===== config.mk =====
export PLATFORM = asap7
export DESIGN_NAME = mandelbrot_param_writer
export DESIGN_NICKNAME = d
export VERILOG_FILES = /design/src/rtl/mandelbrot_param_writer.sv
export SDC_FILE = /design/constraint.sdc
export NUM_CORES = 1
export LEC_CHECK = 0
export BUFFER_PORTS_ARGS = -buffer_cell BUFx2_ASAP7_75t_R
export CORE_ASPECT_RATIO = 1.2
export CORE_MARGIN = 1.5
export CORE_UTILIZATION = 45
export CORNER = BC
export DETAILED_ROUTE_END_ITERATION = 8
export GPL_ROUTABILITY_DRIVEN = 0
export PLACE_DENSITY_LB_ADDON = 0.25
export RECOVER_POWER = 25
export SLEW_MARGIN = 40
export SYNTH_ARGS = -nofsm -noshare
export SYNTH_HDL_FRONTEND = slang
export SYNTH_SLANG_ARGS = --single-unit

===== constraint.sdc =====
# times in ps, capacitances in fF
create_clock -name clk -period 240 [get_ports clk]
set_input_delay 12 -clock clk [delete_from_list [all_inputs] [get_ports clk]]
set_output_delay 12 -clock clk [all_outputs]
set_load 1 [all_outputs]

===== src/rtl/mandelbrot_param_writer.sv =====
// Queues (sel, value) parameter writes and replays each on the Mandelbrot core's pin bus with setup/strobe/gap timing.
// Optional feature macro: VSYNC_GATE_EN (starts of writes wait for the synchronised vsync level VSYNC_POL).
module mandelbrot_param_writer #(
  parameter int FIFO_DEPTH  = 4,
  parameter int HOLD_CYCLES = 2,
  parameter int GAP_CYCLES  = 1,
  parameter int VSYNC_POL   = 1
) (
  input  logic        clk,
  input  logic        rst_n,
  input  logic        req_valid,
  output logic        req_ready,
  input  logic [2:0]  req_sel,
  input  logic [12:0] req_value,
  input  logic        vsync_in,
  output logic [7:0]  ui_out,
  output logic [7:0]  uio_out,
  output logic        busy,
  output logic        dropped
);

  localparam int AW = $clog2(FIFO_DEPTH);
  localparam logic [7:0] HOLD_LAST = 8'(HOLD_CYCLES - 1);
  localparam logic [7:0] GAP_LAST  = 8'(GAP_CYCLES - 1);

  typedef enum logic [1:0] {IDLE, SETUP, STROBE, GAP} state_t;

  state_t       state_reg;
  logic [7:0]   cnt_reg;
  logic [12:0]  value_reg;
  logic [2:0]   sel_reg;
  logic [2:0]   ctrl_reg;
  logic         dropped_reg;

  logic [15:0]  mem [FIFO_DEPTH];
  logic [AW-1:0] wr_ptr_reg, rd_ptr_reg;
  logic [AW:0]  count_reg;

  logic full, empty, accept, push, pop, gate_open, can_start;
  logic [15:0] head;

  assign full      = (count_reg == (AW+1)'(FIFO_DEPTH));
  assign empty     = (count_reg == '0);
  assign req_ready = !full;
  assign accept    = req_valid && req_ready;
  assign push      = accept && (req_sel != 3'd0);
  assign head      = mem[rd_ptr_reg];

`ifdef VSYNC_GATE_EN
  logic [1:0] vsync_sync_reg;

  always_ff @(posedge clk or negedge rst_n) begin
    if (!rst_n) vsync_sync_reg <= 2'b00;
    else        vsync_sync_reg <= {vsync_sync_reg[0], vsync_in};
  end

  assign gate_open = (vsync_sync_reg[1] == 1'(VSYNC_POL));
`else
  logic unused_vsync;
  assign unused_vsync = vsync_in ^ 1'(VSYNC_POL);
  assign gate_open    = 1'b1;
`endif

  assign can_start = !empty && gate_open;
  // A new write may only begin from IDLE or at the last GAP cycle.
  assign pop = can_start &&
               ((state_reg == IDLE) || ((state_reg == GAP) && (cnt_reg == GAP_LAST)));

  always_ff @(posedge clk) begin
    if (push) mem[wr_ptr_reg] <= {req_sel, req_value};
  end

  always_ff @(posedge clk or negedge rst_n) begin
    if (!rst_n) begin
      wr_ptr_reg  <= '0;
      rd_ptr_reg  <= '0;
      count_reg   <= '0;
      dropped_reg <= 1'b0;
    end else begin
      if (push) wr_ptr_reg <= wr_ptr_reg + AW'(1);
      if (pop)  rd_ptr_reg <= rd_ptr_reg + AW'(1);
      count_reg   <= count_reg + (AW+1)'(push) - (AW+1)'(pop);
      dropped_reg <= accept && (req_sel == 3'd0);
    end
  end

  always_ff @(posedge clk or negedge rst_n) begin
    if (!rst_n) begin
      state_reg <= IDLE;
      cnt_reg   <= '0;
      value_reg <= '0;
      sel_reg   <= '0;
      ctrl_reg  <= '0;
    end else begin
      case (state_reg)
        IDLE: begin
          ctrl_reg <= 3'd0;
          if (pop) begin
            value_reg <= head[12:0];
            sel_reg   <= head[15:13];
            state_reg <= SETUP;
          end
        end
        SETUP: begin
          ctrl_reg  <= sel_reg;
          cnt_reg   <= '0;
          state_reg <= STROBE;
        end
        STROBE: begin
          if (cnt_reg == HOLD_LAST) begin
            ctrl_reg  <= 3'd0;
            cnt_reg   <= '0;
            state_reg <= GAP;
          end else begin
            cnt_reg <= cnt_reg + 8'd1;
          end
        end
        GAP: begin
          if (cnt_reg == GAP_LAST) begin
            cnt_reg <= '0;
            if (pop) begin
              value_reg <= head[12:0];
              sel_reg   <= head[15:13];
              state_reg <= SETUP;
            end else begin
              state_reg <= IDLE;
            end
          end else begin
            cnt_reg <= cnt_reg + 8'd1;
          end
        end
        default: state_reg <= IDLE;
      endcase
    end
  end

  assign ui_out  = {value_reg[4:0], ctrl_reg};
  assign uio_out = value_reg[12:5];
  assign busy    = (state_reg != IDLE) || !empty;
  assign dropped = dropped_reg;

endmodule

==> results.md, run 1 <==
- Status: finished clean
- Finished Layout Cells: 770
- Startpoint types: flip-flop
- Worst setup EP type: flip-flop
- Largest net degree at the start of global routing: 52
- Die height: 16.9 µm
- Site row count: 50
- Worst R2R Start: cnt_reg[5]
- Rel. slew slack: 67.5%
- Ports: 39
- Max Cap Viol: 0
- Worst Setup Path Type: flip-flop to flip-flop
- Fin crit share: 93.3%
- Syn avg cell area: 0.131 µm²
- Vias: 5199
- Measured slew at the worst slew-check pin: 104 ps
- Post-synth ARST share: 36.6%
- Vias in the first global route: 4749
- Crit-path max FO: 5
- # diodes: 0
- Hold crit path type: primary input to flip-flop
- Layout area overhead: 15.5%
- Post-Synthesis Cells: 551
- PwrDens: 42900 nW/µm²
- P_leak: 0.0447 µW
- Worst clock skew: 3.12 ps
- Congestion Overflow GR: 0
- Leading area contributor after synthesis: DFFHQNx1
- Critical path arrival: 260 ps
- Yosys warning total: 1
- Floorplan Core Area: 155 µm²
- Post-synthesis instance area: 72.1 µm²
- RSZ-0062 raised after global routing: no
- DIE AREA: 246 µm²
- DRT iter0 DRCs: 100
- Final hold vios: 0
- Clock latency at the later pin of the worst-skew pair: 49 ps
- PortBufs: 37
- Fin crit period: 224 ps
- Clock tree buffer depth: 2
- Final setup viols: 0
- Post-CTS Setup Bufs: 0
- Yosys top cell area share: 25.9%
- DRT antenna net count: 0
- Pre-antenna DRT Iters: 3
- Area contributors post-synth: DFFHQNx1 (26%), DFFASRHQNx1 (19%), AND4x1 (7.2%)
- Post-synthesis sequential area ratio: 45.3%
- Top FF cell, synth: DFFHQNx1
- Starting density of the core: 46.5%
- CTS sink cnt: 101
- Post-DP HPWL: 991 µm
- Drt drc: 0
- Number of flip-flops in the largest register: 64
- Inserted Clock Buffers: 9
- CTS Hold Bufs: 39
- Number of unique standard cell types used by synthesis: 35
- Design Area, Final: 83.3 µm²
- Count of pins over their slew limit: 0
- First-pass GRT wire length: 2380 µm
- Worst VDD drop: 9.47 mV
- Reg-to-Reg End: count_reg[2]
- Worst setup path end: count_reg[2]
- Worst Reg2Reg Path Length in Cells: 7
- All-layer global routing usage: 7.55%
- Yosys reg bits: 101
- Crit. Startpoint: cnt_reg[5]
- Wire per inst: 1.94 µm
- Vias/cell: 6.75
- CTS clk-pin slew, worst paths: 21 ps
- Die X: 14.6 µm
- Setup TNS: 0 ps
- H-tree lvl count: 3
- Critical path required time: 276 ps
- Nets@finish: 686
- Post-CTS Resized: 0
- FF-to-FF setup slack: 16 ps
- Placed inst area: 78.9 µm²
- Root Buffer: BUFx4
- Share of cells above drive strength 1: 32.1%
- Cells after DPL: 714
- Fmax: 4460 MHz
- CTS tree: done
- Final WL: 1490 µm
worst min-delay path by stage:
stage / start / end / cells past startpoint / slack, ps
after global routing: req_sel[0] / mem[2][13] / 4 / 1
after floorplan: rst_n / cnt_reg[0] / 0 / -5
final: req_sel[0] / mem[0][13] / 4 / 4
after global placement: req_valid / dropped / 2 / 24
after CTS: req_value[3] / mem[2][3] / 4 / 0.6
after detailed placement: req_valid / dropped / 2 / 24
cell usage after synthesis, types with 5 or more instances:
cell / instances
AND3x1: 10
OR4x1: 31
BUFx2: 36
DFFHQNx1: 64
NAND2x1: 34
NOR2x1: 7
OAI22x1: 5
AOI21x1: 5
INVx1: 100
DFFASRHQNx1: 37
AO21x1: 59
OA211x2: 30
AND4x1: 51
XNOR2x2: 6
OR2x2: 5
BUFx6f: 5
OR3x1: 5
OA21x2: 37
cell families after synthesis:
logic type | Yosys count | share of synthesized area [%]
buf+inv | 144 | 11.2
xor+xnor | 6 | 1.33
simple gates | 153 | 20.6
fa+ha+maj | 1 | 0.283
compound gates | 145 | 21.2
flops | 101 | 45.3
other cells | 1 | 0.0606
routing by layer:
metal,global-route usage [%],up-vias,wire length [µm]
M2,17.3,2843,590
M7,0,-,0
M4,1.56,34,116
M5,2.25,0,36
M1,-,2076,-
M6,0,0,0
M3,15.5,246,748
layout make-up:
cell class                      count  area (µm²)
Fill cell                         872        72.0
Sequential cell                   101        32.7
Multi-Input combinational cell    305        31.3
Timing Repair Buffer              111        8.88
Inverter                          100        4.37
Tap cell                          100        2.92
Tie cell                           37        1.62
Clock buffer                       14        1.41
Clock inverter                      2       0.117
critical path: stages, from the launching register on:
cell and delay, ps:
DFFASRHQNx1 50, AND4x2 36, AOI211x1 21, OA21x2 20, OA21x2 18, FAx1 17, XNOR2x2 28, XNOR2x2 20
layout by cell type (no fill, tap or decap), drive strengths merged, types with 32 or more instances in the layout:
master and count:
AND4 53, NAND2 34, BUF 125, OA21 37, INV 102, TIEHI 37
OR4 32, DFFASRHQN 37, AO21 59, DFFHQN 64
power by group:
part           switching (µW)  total, µW  internal, µW
logic                     956       1910           955
registers                 180       1320          1140
clock network             203        336           134
total                    1340       3570          2230
stage by stage:
step | util [%] | hold WS, ps | power, µW | setup slack (ps)
CTS | 53.6 | 0.585 | 3580 | 14.0
finish | 53.7 | 3.59 | 3570 | 16.0
global route | 53.7 | 1.29 | 3700 | 8.68
global placement | 50.8 | 24.4 | 3230 | 20.5
detailed placement | 50.8 | 24.1 | 3240 | 17.9
floorplan | - | -4.90 | 2980 | -16.0
Note: power is estimated with default switching activity, not from simulation.
==> run 2: changes to the inputs <==
--- a/config.mk
+++ b/config.mk
@@ -6,7 +6,6 @@
 export NUM_CORES = 1
 export LEC_CHECK = 0
 export BUFFER_PORTS_ARGS = -buffer_cell BUFx2_ASAP7_75t_R
-export CORE_ASPECT_RATIO = 1.2
 export CORE_MARGIN = 1.5
 export CORE_UTILIZATION = 45
 export CORNER = BC
==> results.md, run 2 (synthesized netlist as in run 1, its figures left out) <==
- Drt drc: 0
- Pre-antenna DRT Iters: 4
- RSZ-0062 raised after global routing: no
- First-pass GRT wire length: 2390 µm
- Worst clock skew: 4.17 ps
- Fin worst setup slack: 7.21 ps
- Max Cap Viol: 0
- H-tree lvl count: 3
- Floorplan Core Area: 157 µm²
- Fin crit period: 233 ps
- Hold Path Origin: req_value[3]
- All-layer global routing usage: 7.50%
- Die height: 15.7 µm
- Vias: 5326
- Ports: 39
- Clock latency at the later pin of the worst-skew pair: 51 ps
- Layout area overhead: 14.0%
- Pre-CTS setup slack: 13.7 ps
- Count of pins over their slew limit: 0
- Wire per inst: 1.99 µm
- PortBufs: 37
- Congestion Overflow GR: 0
- Startpoint types: flip-flop
- Worst VDD drop: 10.2 mV
- # diodes: 0
- Share of cells above drive strength 1: 30.9%
- Measured slew at the worst slew-check pin: 130 ps
- Worst Reg2Reg Path Length in Cells: 6
- Cells after DPL: 699
- P_leak: 0.0442 µW
- Hold slack: 0.811 ps
- Critical path arrival: 272 ps
- Vias in the first global route: 4777
- Hold crit path type: primary input to flip-flop
- Fmax: 4300 MHz
- Final hold vios: 0
- Starting density of the core: 46.0%
- DIE AREA: 245 µm²
- Worst Setup Path Type: flip-flop to flip-flop
- WHS Endpoint: mem[0][3]
- CTS sink cnt: 101
- Post-DP HPWL: 969 µm
- Site row count: 46
- Most common cell after layout, fill and taps aside: INVx1
- DRT antenna net count: 0
- Clock tree buffer depth: 2
- Nets@finish: 673
- Rel. slew slack: 59.3%
- Final WL: 1490 µm
- CTS clk-pin slew, worst paths: 23 ps
- Finished Layout Cells: 749
- Status: finished clean
- Largest net degree at the start of global routing: 55
- Die X: 15.7 µm
- Reg-to-Reg End: count_reg[0]
- Fin crit share: 97.0%
- Worst R2R Start: count_reg[1]
- Number of flip-flops in the largest register: 64
- Crit-path max FO: 29
- CTS tree: done
- Most frequent cells in the layout: INVx1 (100), BUFx2 (72), DFFHQNx1 (64), AO21x1 (59), AND4x1 (51)
- Design Area, Final: 82.2 µm²
- Root Buffer: BUFx4
- DRT iter0 DRCs: 170
- Inserted Clock Buffers: 9
- Worst setup EP type: flip-flop
- FF-to-FF setup slack: 7 ps
- Fillcell total: 802
- Final setup viols: 0
- Placed inst area: 77.8 µm²
- Total power: 3600 µW
- Hold depth: 4
- Critical path required time: 279 ps
- PwrDens: 43800 nW/µm²
- Vias/cell: 7.11
==> run 2: changes by cell type in the layout (fill, tap and decap cells not counted), sizes merged <==
cell	before	now
BUF	125	111
INV	102	103
==> run 2: per-stage QoR <==
stage	util (%)	setup TNS [ps]
after floorplan	-	-16.0
after global placement	49.6	0
after detailed placement	49.6	0
after CTS	52.4	0
after global routing	52.4	0
final	52.4	0
==> run 2: final cells by class <==
| class | instances | area [µm²] | share of cell area [%] |
|---|---|---|---|
| Clock buffer | 13 | 1.69 | 2.06 |
| Clock inverter | 3 | 0.219 | 0.266 |
| Inverter | 100 | 4.37 | 5.32 |
| Multi-Input combinational cell | 305 | 31.3 | 38.1 |
| Sequential cell | 101 | 32.7 | 39.8 |
| Tap cell | 92 | 2.68 | 3.26 |
| Tie cell | 37 | 1.62 | 1.97 |
| Timing Repair Buffer | 98 | 7.65 | 9.31 |
==> run 2: worst max-delay path by stage <==
stage	startpoint	endpoint	slack [ps]	cells after the start
2_1_floorplan	cnt_reg[6]	count_reg[2]	-16	8
3_5_place_dp	count_reg[1]	count_reg[0]	14	6
5_1_grt	count_reg[1]	count_reg[0]	0.8	6
3_3_place_gp	count_reg[1]	count_reg[0]	14	6
6_report	count_reg[1]	count_reg[0]	7	6
4_1_cts	count_reg[1]	count_reg[0]	11	6
==> run 2: what timing repair did <==
action	4_1_cts	5_1_grt
resized for setup	0	0
endpoints found under the hold margin	97	0
setup buffers	0	0
hold buffers	34	0
==> run 2: worst max-delay path: stages (launching register included) <==
cell	delay (ps)
DFFASRHQNx1	60
AND2x2	29
AOI211x1	18
BUFx6f	22
BUFx3	35
AO211x2	26
AND4x1	21
==> run 2: power breakdown <==
group	total, µW	switching (µW)	internal, µW
Sequential	1310	170	1140
Combinational	1890	968	920
Clock	399	213	186
==> run 2: layer usage <==
metal | share of wire (%) | routed length (µm) | global-route usage (%)
M2 | 39 | 586 | 17.9
M3 | 48 | 719 | 14.7
M4 | 11 | 161 | 2.49
M5 | 1.5 | 22 | 1.33
M6 | 0 | 0 | 0
M7 | 0 | 0 | 0
==> run 3: changes to the inputs <==
--- a/config.mk
+++ b/config.mk
@@ -7,7 +7,7 @@
 export LEC_CHECK = 0
 export BUFFER_PORTS_ARGS = -buffer_cell BUFx2_ASAP7_75t_R
 export CORE_MARGIN = 1.5
-export CORE_UTILIZATION = 45
+export CORE_UTILIZATION = 35
 export CORNER = BC
 export DETAILED_ROUTE_END_ITERATION = 8
 export GPL_ROUTABILITY_DRIVEN = 0
==> constraint.sdc (replaced) <==
# times in ps, capacitances in fF
create_clock -name clk -period 275 [get_ports clk]
set_input_delay 13.75 -clock clk [delete_from_list [all_inputs] [get_ports clk]]
set_output_delay 13.75 -clock clk [all_outputs]
set_load 1 [all_outputs]
==> results.md, run 3 (synthesized netlist as in run 1, its figures left out) <==
- Vias: 5125
- Crit path cell chain: AND4x2 -> AO31x2 -> AND3x1 -> INVx1 -> FAx1 -> XNOR2x2 -> XNOR2x2
- Die height: 17.4 µm
- Post-CTS Resized: 0
- Inserted Clock Buffers: 9
- DRT antenna net count: 0
- Starting density of the core: 35.9%
- CTS Hold Bufs: 30
- Crit-path max FO: 10
- RSZ-0062 raised after global routing: no
- Layout area overhead: 12.9%
- Post-CTS Setup Bufs: 0
- Post-DP HPWL: 1020 µm
- Worst clock skew: 3.54 ps
- Fmax: 4200 MHz
- Clock tree buffer depth: 2
- Slowest cell on the critical path: DFFASRHQNx1
- Count of pins over their slew limit: 0
- Routed length on M2: 697 µm
- Hold crit path type: primary input to async pin
- All-layer global routing usage: 6.41%
- Setup TNS: 0 ps
- Critical path required time: 314 ps
- Max incr delay on CP: 60 ps
- Final hold vios: 0
- Final WL: 1560 µm
- Ports: 39
- Pre-antenna DRT Iters: 3
- H-tree lvl count: 3
- Nets@finish: 661
- Floorplan Core Area: 201 µm²
- Worst Setup Path Type: flip-flop to flip-flop
- Largest net degree at the start of global routing: 53
- Number of flip-flops in the largest register: 64
- Worst R2R Start: cnt_reg[2]
- Drt drc: 0
- Clock latency at the later pin of the worst-skew pair: 50 ps
- Worst setup path end: count_reg[2]
- Worst setup EP type: flip-flop
- Congestion Overflow GR: 0
- CTS tree: done
- DIE AREA: 301 µm²
- M3 routed WL: 730 µm
- Worst Reg2Reg Path Length in Cells: 7
- Wire per inst: 2.09 µm
- Final setup viols: 0
- CTS sink cnt: 101
- PwrDens: 38100 nW/µm²
- Fin worst setup slack: 36.9 ps
- CP most frequent cell: XNOR2x2
- M4 wire len: 106 µm
- Critical path arrival: 277 ps
- Fin crit share: 86.6%
- Most common cell after layout, fill and taps aside: INVx1
- Most frequent cells in the layout: INVx1 (100), BUFx2 (72), DFFHQNx1 (64), AO21x1 (59), AND4x1 (51)
- Reg-to-Reg End: count_reg[2]
- Status: finished clean
- First-pass GRT wire length: 2490 µm
- P_leak: 0.0428 µW
- Root Buffer: BUFx4
- Vias/cell: 6.85
- Measured slew at the worst slew-check pin: 119 ps
- Fin crit period: 238 ps
- PortBufs: 37
- Max Cap Viol: 0
- DRT iter0 DRCs: 89
- # diodes: 0
- Crit. Startpoint: cnt_reg[2]
- Site row count: 52
- Rel. slew slack: 62.7%
- Pre-CTS setup slack: 40.6 ps
- Vias in the first global route: 4706
- Worst VDD drop: 9.25 mV
- Die X: 17.4 µm
- FF-to-FF setup slack: 37 ps
- Share of cells above drive strength 1: 29.5%
- Startpoint types: flip-flop
- CTS clk-pin slew, worst paths: 21 ps
[run 3: cell count changes in the layout (fill, tap and decap cells not counted), sizes merged]
| cell | previous run | this run |
|---|---|---|
| INV | 103 | 101 |
| BUF | 111 | 100 |
[run 3: routing by layer]
layer / GRT usage, % / vias to the layer above / share of wire [%]
M4: 1.63 / 29 / 6.8
M2: 16.0 / 2828 / 45
M6: 0 / 0 / 0
M5: 1.49 / 0 / 1.9
M7: 0 / - / 0
M3: 12.1 / 243 / 47
M1: - / 2025 / -
[run 3: worst max-delay path: cells and delay by family (launching register included)]
kind / cells / cell delay [ps]
AOI/OAI and AO/OA: 1 / 28
xor gates and xnor gates: 2 / 49
adders and majority gates: 1 / 20
buffers and inverters: 1 / 11
DFF: 1 / 60
and+or+nand+nor: 2 / 58
[run 3: worst min path at each step]
stage	cells past startpoint	end	startpoint	slack, ps
floorplan	0	cnt_reg[0]	rst_n	-3
global placement	2	dropped	req_valid	27
detailed placement	2	dropped	req_valid	26
CTS	4	mem[0][9]	req_value[9]	0.06
global route	4	mem[2][9]	req_value[9]	0.2
finish	3	rd_ptr_reg[0]	rst_n	2
[run 3: stage by stage]
step	instances	total power [µW]	hold slack (ps)	util [%]	area [µm²]
3_5_place_dp	700	2790	26.3	38.5	77.3
6_report	748	3100	1.85	40.5	81.5
3_3_place_gp	700	2770	27.1	38.5	77.3
4_1_cts	745	3110	0.0604	40.4	81.3
2_1_floorplan	587	2600	-3.15	-	73.7
5_1_grt	748	3220	0.185	40.5	81.5
[run 3: where the power goes]
part	switching, µW	internal, µW	total (µW)	leakage [µW]
clock	178	151	329	0.00138
combinational	819	785	1600	0.0274
sequential	171	998	1170	0.0141
[run 3: cell type report]
cell class              instances  area, µm²
multi-input cells             305       31.3
inverters                     100       4.37
clock buffers                  14       1.66
well taps                     104       3.03
flip-flops and latches        101       32.7
fillers                      1044        119
tie cells                      37       1.62
clock inverters                 1     0.0583
repair buffers                 86       6.72
